$ cat src/rtl/dma_priority_arb.sv
// dma_priority_arb: request/grant arbiter for a 4-channel DMA controller.
//
// Combines hardware (DREQ) and software (requestReg) requests.
// Raises HRQ to the CPU and waits for HLDA.
// Picks one channel, using fixed or rotating priority.
// Holds the grant until the transfer FSM pulses xferDone.
// Releases the bus when the grant ends.
//
// Ports
//   CLK         clock, rising edge active
//   RESET       asynchronous reset, active low
//   DREQ[3:0]   raw channel requests, sense selected by commandReg[6]
//   commandReg  [2] disable, [4] rotating priority, [6] DREQ active-low,
//               [7] DACK active-high
//   requestReg  software request per channel (bypasses the mask)
//   maskReg     per-channel hardware request mask (1 = masked)
//   HLDA        hold acknowledge from the CPU
//   xferDone    one-cycle pulse ending the current service
//   HRQ         hold request to the CPU
//   DACK[3:0]   channel acknowledge, polarity from commandReg[7]
//   grantValid  high while a channel is being serviced
//   grantCh     serviced channel number
//   swReqClr    one-cycle pulse clearing the serviced software request
module dma_priority_arb (
   input  logic       CLK,
   input  logic       RESET,
   input  logic [3:0] DREQ,
   input  logic [7:0] commandReg,
   input  logic [3:0] requestReg,
   input  logic [3:0] maskReg,
   input  logic       HLDA,
   input  logic       xferDone,
   output logic       HRQ,
   output logic [3:0] DACK,
   output logic       grantValid,
   output logic [1:0] grantCh,
   output logic [3:0] swReqClr
);

   typedef enum logic [1:0] {StIdle, StReq, StGrant, StRelease} state_e;

   state_e     state_q, state_d;
   logic       hrq_q, hrq_d;
   logic       gv_q, gv_d;
   logic [1:0] ch_q, ch_d;
   logic [1:0] ptr_q, ptr_d;
   logic [3:0] ack_q, ack_d;   // one-hot active-high acknowledge
   logic [3:0] clr_q, clr_d;

   logic [3:0] eff_req;
   logic       any_req;
   logic [1:0] winner;
   logic [1:0] base;
   logic [1:0] cand;
   logic       found;

   assign eff_req = ((DREQ ^ {4{commandReg[6]}}) & ~maskReg) | requestReg;
   assign any_req = |eff_req;

   // The search starts one channel after base.
   // In fixed mode base is 3, so channel 0 is checked first.
   always_comb begin
      base   = commandReg[4] ? ptr_q : 2'd3;
      winner = 2'd0;
      found  = 1'b0;
      cand   = 2'd0;
      for (int k = 1; k <= 4; k++) begin
         cand = base + k[1:0];
         if (!found && eff_req[cand]) begin
            winner = cand;
            found  = 1'b1;
         end
      end
   end

   always_comb begin
      state_d = state_q;
      hrq_d   = hrq_q;
      gv_d    = gv_q;
      ch_d    = ch_q;
      ptr_d   = ptr_q;
      ack_d   = ack_q;
      clr_d   = 4'b0000;
      unique case (state_q)
         StIdle: begin
            if (any_req && !commandReg[2]) begin
               state_d = StReq;
               hrq_d   = 1'b1;
            end
         end
         StReq: begin
            // Request withdrawal or disable takes precedence over a late HLDA.
            if (!any_req || commandReg[2]) begin
               state_d = StIdle;
               hrq_d   = 1'b0;
            end else if (HLDA) begin
               state_d = StGrant;
               ch_d    = winner;
               ack_d   = 4'b0001 << winner;
               gv_d    = 1'b1;
            end
         end
         StGrant: begin
            if (xferDone) begin
               state_d         = StRelease;
               ack_d           = 4'b0000;
               gv_d            = 1'b0;
               hrq_d           = 1'b0;
               ptr_d           = ch_q;
               clr_d[ch_q]     = requestReg[ch_q];
            end
         end
         StRelease: begin
            if (!HLDA) begin
               state_d = StIdle;
            end
         end
         default: state_d = StIdle;
      endcase
   end

   always_ff @(posedge CLK or negedge RESET) begin
      if (!RESET) begin
         state_q <= StIdle;
         hrq_q   <= 1'b0;
         gv_q    <= 1'b0;
         ch_q    <= 2'd0;
         ptr_q   <= 2'd3;
         ack_q   <= 4'b0000;
         clr_q   <= 4'b0000;
      end else begin
         state_q <= state_d;
         hrq_q   <= hrq_d;
         gv_q    <= gv_d;
         ch_q    <= ch_d;
         ptr_q   <= ptr_d;
         ack_q   <= ack_d;
         clr_q   <= clr_d;
      end
   end

   assign HRQ        = hrq_q;
   assign grantValid = gv_q;
   assign grantCh    = ch_q;
   assign swReqClr   = clr_q;
   // Inactive bits follow the live sense bit; the active bit is stored one-hot.
   assign DACK       = commandReg[7] ? ack_q : ~ack_q;

endmodule

$ cat config.mk
export PLATFORM = ihp-sg13g2
export DESIGN_NAME = dma_priority_arb
export DESIGN_NICKNAME = d
export VERILOG_FILES = /design/src/rtl/dma_priority_arb.sv
export SDC_FILE = /design/constraint.sdc
export NUM_CORES = 1
export LEC_CHECK = 0
export ABC_AREA = 1
export BUFFER_PORTS_ARGS = -buffer_cell sg13g2_buf_4
export CAP_MARGIN = 30
export CORE_AREA = 20 20 83 86
export CTS_CLUSTER_SIZE = 8
export DETAILED_ROUTE_END_ITERATION = 10
export DIE_AREA = 0 0 103 106
export PLACE_DENSITY = 0.79
export SLEW_MARGIN = 20
export SYNTH_ARGS = -nofsm -noshare
export SYNTH_HDL_FRONTEND = slang
export SYNTH_SLANG_ARGS = --single-unit
$ cat constraint.sdc
create_clock -name CLK -period 1.4 [get_ports CLK]
set_input_delay 0.14 -clock CLK [delete_from_list [all_inputs] [get_ports CLK]]
set_output_delay 0.14 -clock CLK [all_outputs]
set_load 0.02 [all_outputs]
* Yosys cells after proc, flatten, opt, wreduce, memory -nomap -nowiden
Index checks and enable logic that the tools add are counted.
** Operators by class
- Order comparisons :: 6
- $mul :: 0
- Add/subtract/negate cells :: 3
- Shift operators :: 1
- Div/mod/pow operators :: 0
- Eq/ne operators :: 10
- Reductions and logical operators :: 20
- Mux-type cells :: 40
- Bitwise logic cells :: 7
** Operators with widths (number)
- $mux 4 :: 6
- $mux 2 :: 10
- $lt 2x3->1 const B :: 5
- $mux 1 :: 14
- $ne 2x2->1 const B :: 6
- $reduce_and 4->1 :: 3
- $bmux 1 s2 :: 5
- $and 4x4->4 :: 2
- $not 4->4 :: 2
- $pmux 2 s4 :: 1
- $pmux 4 s2 :: 1
- $logic_and 1x1->1 :: 5
- $logic_not 1->1 :: 5
- $add 2x2->2 const B :: 2
- $eq 2x2->1 const B :: 2
- $or 4x4->4 :: 1
- $reduce_or 4->1 :: 1
- $shl 1x2->4 const A :: 1
- $xor 4x4->4 :: 1
- $ne 3x3->1 const B :: 1
- $pmux 1 s3 :: 1
- $reduce_and 3->1 :: 1
- $reduce_bool 3->1 :: 1
- $add 2x1->2 const B :: 1
- 9 further kinds :: 9
** Storage, ports and cells
- Register bits :: 16
- Input port bits :: 24
- Bits in latches :: 0
- Output and inout bits :: 12
- Logic and storage cells :: 94
- Memory bits (read-only) :: 0
- Bits in writable memories :: 0
- Memories :: 0

* Longest topological paths before layout
Gate-level depths: netlist of run 1.
- Depth in word-level cells :: 19
- Mapped depth :: 15
- Mapped depth without buffers :: 15

* Worst setup path before layout of run 1
No wires, ideal clock.
- Kind :: register to register
- Start point :: register ptr_q[0]
- End point :: register ack_q[2]
- Path slack :: 365 ps
- Stages on the path, launching flop included :: 12
- Setup time :: 117 ps
- Buffers on the path :: 0
- Data arrival time :: 918 ps
- Path through :: dfrbpq_1 -> nand2_2 -> inv_4 -> nand3_1 -> nand3_1 -> nand2_1 -> nand2b_1 -> nand2_1 -> nand2_1 -> nor2_1 -> nand2_1 -> nand2_1
** On the way
- Cells in the longest elaborated chain, start to end :: 18
- Elaborated cells between the ends (all ways) :: 29
- Those cells by class :: 3 x add/sub; 1 x shift; 19 x mux; 6 x reduce/logical
** Ends and longest elaborated chain
- from (decl) :: line 46 : logic [1:0] ptr_q, ptr_d;
- from (signal assigned) :: line 136 : ptr_q <= ptr_d;
- $mux 2 (*) :: line 63 : base = commandReg[4] ? ptr_q : 2'd3;
- $add 2x1->2 :: line 68 : cand = base + k[1:0];
- $bmux 1 s2 :: line 69 : if (!found && eff_req[cand]) begin
- $mux 1 (not written as such) :: line 69
- $mux 1 :: line 69
- $logic_not 1->1 :: line 69
- $logic_and 1x1->1 :: line 69
- $mux 1 :: line 69
- (+2 left out)
- $mux 1 :: line 69
- $logic_not 1->1 :: line 69
- $logic_and 1x1->1 :: line 69
- $mux 2 (*) :: line 69
- $shl 1x2->4 (*) :: line 99 : ack_d = 4'b0001 << winner;
- $mux 4 (*) :: line 96 : end else if (HLDA) begin
- $mux 4 (*) :: line 93 : if (!any_req || commandReg[2]) begin
- $pmux 4 s2 (*) :: line 84 : unique case (state_q)
- to (signal assigned) :: line 137 : ack_q <= ack_d;
- to (decl) :: line 47 : logic [3:0] ack_q, ack_d;
Mark *: on every way between the ends. The rest lies on a longest branch, timed or not. The select of a mux whose other input is x is not followed.
A chain may end at the register's enable or synchronous reset.

* Worst setup path after layout of run 1
Ends and elaborated chain as after synthesis.

==> summary.txt, run 1 <==
Cells and area
  • Area growth from synthesis to layout: 26.0%
  • Multi-input gate area: 1120 µm²
  • Nets: 226
  • # fillers: 199
  • ANT cells: 0
  • Fin cells: 200
  • Share of layout cells above drive strength 1: 0.305
  • Reg area: 784 µm²

Drt
  • Residual DRC: 0
  • Antenna viol nets, final: 0
  • DR iter-0 viols: 73
  • Max Used Layer: Metal4
  • WL Metal3: 1.61 mm
  • Vias per cell: 5.44
  • Metal4 WL: 91 µm
  • TritonRoute pass-1 iters: 4
  • Metal2 WL: 2.30 mm
  • Vias: 1,087
  • Routed WL: 4.01 mm
  • Avg WL per Cell: 20.0 µm

Clock network
  • Hold Buf Count CTS: 0
  • CTS Buffer Depth: 2
  • Clock Latency Late Sink: 0.19 ns
  • Clock slew at reported path FFs: 0.05 ns
  • Num Clock Sinks: 16
  • Inserted Clock Buffers: 5
  • Clock tree from TritonCTS: built
  • H-tree depth: 2
  • Post_cts resized: 0
  • Setup bufs post-CTS: 0
  • Root buf cell: buf_2

Floorplanning
  • Core footprint: 3770 µm²
  • Die span in y: 106 µm
  • Die area: 10,900 µm²
  • Starting density of the core: 0.535
  • Die width: 103 µm
  • Row Count: 16
  • Tapcell count: 0
  • Ports: 36

Min path
  • Tightest Hold Check Type: input pin to asynchronous set/reset pin

Synth
  • Top cells by count, synth: 48 x nand2_1, 17 x inv_1, 16 x dfrbpq_1
  • Most common cell in the netlist: nand2_1
  • Seq/Total Area, Yosys: 0.388
  • Synth Register Bits: 16
  • Main synth FF type: dfrbpq_1
  • Area share of the largest cell type after synthesis: 0.388
  • Yosys cell types: 20
  • Area leader, netlist: dfrbpq_1
  • Post-synthesis cell area: 2020 µm²
  • Synth area leaders: dfrbpq_1 39%, nand2_1 17%, nand2_2 5.9%, nand3_1 5.8%, nor2_1 4.7%
  • Mapped Cells: 160
  • Syn_nets: 184
  • Synthesized area per cell: 12.6 µm²
  • Syn. warnings: 1

Global route
  • Initial antenna violation count: 0
  • Vias in the first global route: 1,178
  • Largest net degree at the start of global routing: 9
  • Total track usage: 0.0576
  • First-pass GRT wire length: 6.87 mm
  • GRT overflow: 0

Worst setup path
  • Critical path required time: 1.47 ns
  • Startpoint types: register
  • Crit path DAT: 1.27 ns
  • Critical path class: register to register
  • Element type at the critical path end: register
  • Worst-path fanout max: 8

STA
  • Final setup vio count: 0
  • Worst slew margin: 0.914
  • Hold Fails Final Rpt: 0
  • Max-fanout violation count: 0
  • Unrepaired setup endpoints after global routing: false
  • Final min period: 1.21 ns
  • Fmax: 0.829 GHz
  • Setup tns final: 0 ns
  • Final cycle utilization of the critical path: 0.862
  • Max-slew violations: 0
  • Worst slew pin tran: 0.215 ns
  • Clk_skew: 0.0104 ns
  • Hold Slack: 0.135 ns

Placed design
  • Hpwl dp: 3.49 mm
  • GPL Wtd Cong: 0.493
  • Placed Cells: 195
  • PortBufs: 31

Outcome
  • Status: finished clean

Power
  • VDD IR max: 0.00932 V
  • Total power: 1840 µW
  • Cell-internal power: 1230 µW
  • Sequential power share: 0.488
  • Pwr Density: 725 nW/µm²
  • Switching pwr: 612 µW
  • Clock Power Share: 0.092
  • Leakage power figure: 0.0923 µW
  • Gate power share: 0.420
  • Switching Fraction: 0.332

Run
  • Max-cap violations: 0
flip-flops by register name (all words and copies together) (netlist names):
| name | flops |
|---|---|
| ack_q | 4 |
| swReqClr | 4 |
| grantCh | 2 |
| ptr_q | 2 |
| state_q | 2 |
| HRQ | 1 |
| grantValid | 1 |
power groups by stage:
stage | Sequential [µW] | Clock, µW | Combinational (µW)
after floorplan | 923 | 0 | 477
after global placement | 904 | 0 | 752
after detailed placement | 910 | 0 | 775
after CTS | 902 | 178 | 777
after global routing | 911 | 195 | 874
final | 900 | 170 | 774
stage by stage:
step | setup slack, ns | util | instance area, µm²
floorplan | 0.365 | - | 2020
global placement | 0.221 | 0.662 | 2500
detailed placement | 0.174 | 0.662 | 2500
CTS | 0.192 | 0.674 | 2540
global route | 0.0462 | 0.674 | 2540
finish | 0.194 | 0.674 | 2540
cells by family after synthesis:
kind of cell | synth area share
xor+xnor | 0.0288
flops | 0.388
simple gates | 0.453
compound gates | 0.0728
buf+inv | 0.0567
layer usage:
layer   global-route usage  vias to the layer above
Metal2               0.154                      464
Metal3              0.0869                       26
Metal4                   0                        0
Metal1                   -                      597
Metal5                   0                        -
worst paths after layout:
check,slack [ns],cells after the start,startpoint,to
min in group CLK,0.15,3,xferDone,swReqClr[3]
hold / removal,0.14,1,RESET,ack_q[3]
max in group asynchronous,0.98,2,RESET,ptr_q[1]
setup reg to reg,0.19,11,ptr_q[0],ack_q[2]
hold reg to reg,0.31,1,grantCh[1],swReqClr[0]
setup / recovery,0.19,11,ptr_q[0],ack_q[2]
area by class of cell:
class,count,area share
repair buffers,35,0.188
multi-input cells,125,0.440
flip-flops and latches,16,0.308
inverters,19,0.0450
clock buffers,5,0.0178
placed cells by master, fill, tap and decap left out:
master,instances
inv_1,17
nor2_1,13
nand2_2,11
a22oi_1,1
a21oi_2,2
a21o_1,2
nor3_1,7
buf_1,4
nand2b_1,2
xnor2_1,4
o21ai_1,6
buf_2,5
inv_4,2
nor2_2,7
buf_4,31
nand2b_2,3
nor4_1,1
nand2_1,48
and3_1,1
nand3_1,13
nor2b_1,1
a21oi_1,3
dfrbpq_1,16
worst max-delay path: stages, from the launching register on:
cell and delay, ns:
dfrbpq_1 0.20, nand2_2 0.12, inv_4 0.07, nand3_1 0.12, nand3_1 0.10, nand2_1 0.07
nand2b_1 0.09, nand2_1 0.05, nand2_1 0.07, nor2_1 0.09, nand2_1 0.07, nand2_1 0.04
Power figures use the tool's default switching activity.
==> inputs of run 2 (changes only) <==
ABC_AREA = not set   (was 1)
CELL_PAD_IN_SITES_DETAIL_PLACEMENT = 1   (was not set)
CELL_PAD_IN_SITES_GLOBAL_PLACEMENT = 1   (was not set)
CORE_AREA = not set   (was 20 20 83 86)
CORE_MARGIN = 20   (was not set)
CORE_UTILIZATION = 39   (was not set)
DIE_AREA = not set   (was 0 0 103 106)
PLACE_DENSITY = not set   (was 0.79)
PLACE_DENSITY_LB_ADDON = 0.1   (was not set)
==> run 2 against run 1 <==
Compared with the run above:
- critical path depth decreased by 4
- count of clock-buffer cells in the layout unchanged
- sequential share of layout area increased by 3.6 points
- global-route usage decreased by 0.35 points
- non-clock buffer count increased by 2
- sequential cell count unchanged
- maximum frequency decreased by 5.6%
- clock power about the same
- worst hold slack got worse by 0.023 ns
- largest power group unchanged
==> summary.txt, run 2 <==
Power
  • Cell-internal power: 1200 µW
  • Sequential power share: 0.549
  • Pwr Density: 762 nW/µm²
  • Switching pwr: 537 µW
  • Switching Fraction: 0.309
  • VDD IR max: 0.0279 V
  • Leakage power figure: 0.123 µW
  • Gate power share: 0.353
  • Clock Power Share: 0.098

Clock network
  • Inserted Clock Buffers: 5
  • Clock Latency Late Sink: 0.19 ns
  • CTS Buffer Depth: 2
  • Clock tree from TritonCTS: built
  • H-tree depth: 2
  • Num Clock Sinks: 16
  • Root buf cell: buf_2
  • Clock slew at reported path FFs: 0.05 ns

Worst setup path
  • R2R setup slack: 0.12 ns
  • Crit path to: ack_q[2]
  • Worst-path fanout max: 6
  • Critical path required time: 1.46 ns
  • Startpoint types: register
  • Critical path class: register to register
  • Element type at the critical path end: register
  • Reg2Reg Depth: 7
  • Crit path DAT: 1.34 ns
  • Critical register-to-register path endpoint: ack_q[2]
  • Critical R2R Launch: ptr_q[1]
  • Critical Path Start: ptr_q[1]

Drt
  • Vias per cell: 5.99
  • Residual DRC: 0
  • TritonRoute pass-1 iters: 4
  • Avg WL per Cell: 26.5 µm
  • DR iter-0 viols: 46
  • Routed WL: 4.03 mm
  • Antenna viol nets, final: 0
  • Vias: 911

Floorplanning
  • Row Count: 17
  • Die span in y: 107 µm
  • Core footprint: 4290 µm²
  • Die area: 11,500 µm²
  • Starting density of the core: 0.412
  • Tapcell count: 0
  • Ports: 36
  • Die width: 107 µm

STA
  • Worst slew margin: 0.901
  • Fmax: 0.782 GHz
  • Final min period: 1.28 ns
  • Unrepaired setup endpoints after global routing: false
  • Worst slew pin tran: 0.248 ns
  • Clk_skew: 0.00540 ns
  • Final setup vio count: 0
  • Max-fanout violation count: 0
  • Setup tns final: 0 ns
  • Final cycle utilization of the critical path: 0.913
  • Hold Fails Final Rpt: 0
  • Max-slew violations: 0

Synth
  • Syn_nets: 138
  • Post-synthesis cell area: 1770 µm²
  • Top cells by count, synth: 16 x dfrbpq_1, 11 x o21ai_1, 10 x a21oi_1, 10 x nor2_1
  • Area share of the largest cell type after synthesis: 0.444
  • Syn. warnings: 1
  • Main synth FF type: dfrbpq_1
  • Yosys cell types: 27
  • Area leader, netlist: dfrbpq_1
  • Synth Register Bits: 16
  • Mapped Cells: 114
  • Seq/Total Area, Yosys: 0.444
  • Most common cell in the netlist: dfrbpq_1
  • Synth area leaders: dfrbpq_1 44%, o21ai_1 5.6%, a21oi_1 5.1%, nor2_1 4.1%, xor2_1 4.1%
  • Synthesized area per cell: 15.5 µm²

Cells and area
  • Multi-input gate area: 914 µm²
  • Share of layout cells above drive strength 1: 0.303
  • Fin cells: 152
  • Commonest non-fill, non-tap cell in the layout: buf_4
  • Area growth from synthesis to layout: 29.2%
  • Reg area: 786 µm²
  • ANT cells: 0
  • # fillers: 310
  • Nets: 178
  • Commonest cells after routing, fill and taps aside: 31 x buf_4, 15 x dfrbpq_1, 11 x o21ai_1

Global route
  • First-pass GRT wire length: 6.47 mm
  • Initial antenna violation count: 0
  • Largest net degree at the start of global routing: 9
  • Total track usage: 0.0541
  • GRT overflow: 0
  • Vias in the first global route: 983

Min path
  • Tightest Hold Check Type: input pin to register

Placed design
  • GPL Wtd Cong: 0.526
  • Hpwl dp: 3.35 mm
  • Placed Cells: 147
  • PortBufs: 31

Outcome
  • Status: finished clean

Run
  • Max-cap violations: 0
-- run 2: cell count changes after synthesis, sizes merged, moves of 6 or more --
cell / before / now
nand2: 59 / 9
inv: 19 / 8
nor2: 20 / 10
a21oi: 5 / 14
nand3: 13 / 5
nor3: 7 / 1
-- run 2: logic make-up after synthesis --
group	synth area share
xor gates and xnor gates	0.0739
buffers and inverters	0.0462
muxes	0.0308
DFF	0.444
and+or+nand+nor	0.205
AOI/OAI and AO/OA	0.200
-- run 2: per-stage QoR --
stage | power (µW) | hold slack [ns] | cell area (µm²) | worst slack [ns] | util
2_1_floorplan | 1300 | 0.228 | 1770 | 0.309 | -
3_3_place_gp | 1530 | 0.291 | 2220 | 0.0695 | 0.518
3_5_place_dp | 1560 | 0.289 | 2220 | 0.0464 | 0.518
4_1_cts | 1740 | 0.108 | 2270 | 0.0854 | 0.529
5_1_grt | 1850 | 0.0989 | 2280 | 0.00816 | 0.532
6_report | 1740 | 0.112 | 2280 | 0.122 | 0.532
-- run 2: final cells by class --
| class | instances | share of cell area |
|---|---|---|
| Multi-Input combinational cell | 86 | 0.401 |
| Clock buffer | 5 | 0.0199 |
| Timing Repair Buffer | 37 | 0.216 |
| Sequential cell | 16 | 0.344 |
| Inverter | 8 | 0.0191 |
-- run 2: how the worst min path moves through the flow --
stage | endpoint | cells past startpoint | from
detailed placement | ack_q[0] | 2 | ack_q[0]
floorplan | swReqClr[2] | 2 | requestReg[2]
global route | swReqClr[2] | 3 | requestReg[2]
global placement | ack_q[0] | 2 | ack_q[0]
finish | swReqClr[2] | 3 | requestReg[2]
CTS | swReqClr[2] | 3 | requestReg[2]
-- run 2: power by group through the flow --
stage	registers, µW	clock network [µW]	logic [µW]
floorplan	936	0	365
CTS	950	178	610
global route	972	198	676
global placement	953	0	581
detailed placement	958	0	606
finish	955	171	615
-- run 2: what timing repair did --
action | in CTS | in global routing
setup buffers | 0 | 0
endpoints found under the setup margin | 0 | 4
resized for setup | 0 | 4
hold buffers | 0 | 0
-- run 2: layer usage --
metal | wire length, µm | vias to the layer above | share of wire | track usage
Metal3 | 1770 | 12 | 0.44 | 0.0829
Metal5 | 0 | - | 0 | 0
Metal2 | 2230 | 414 | 0.55 | 0.141
Metal4 | 38 | 0 | 0.0094 | 0
Metal1 | - | 485 | - | -
-- run 2: worst max-delay path, cell delays in order, from the launching register on --
cell and delay (ns):
dfrbpq_1 0.24, nor2b_1 0.10, o21ai_1 0.12, mux2_1 0.20, a221oi_1 0.14, nor2_1 0.11, or2_1 0.14, o21ai_1 0.09
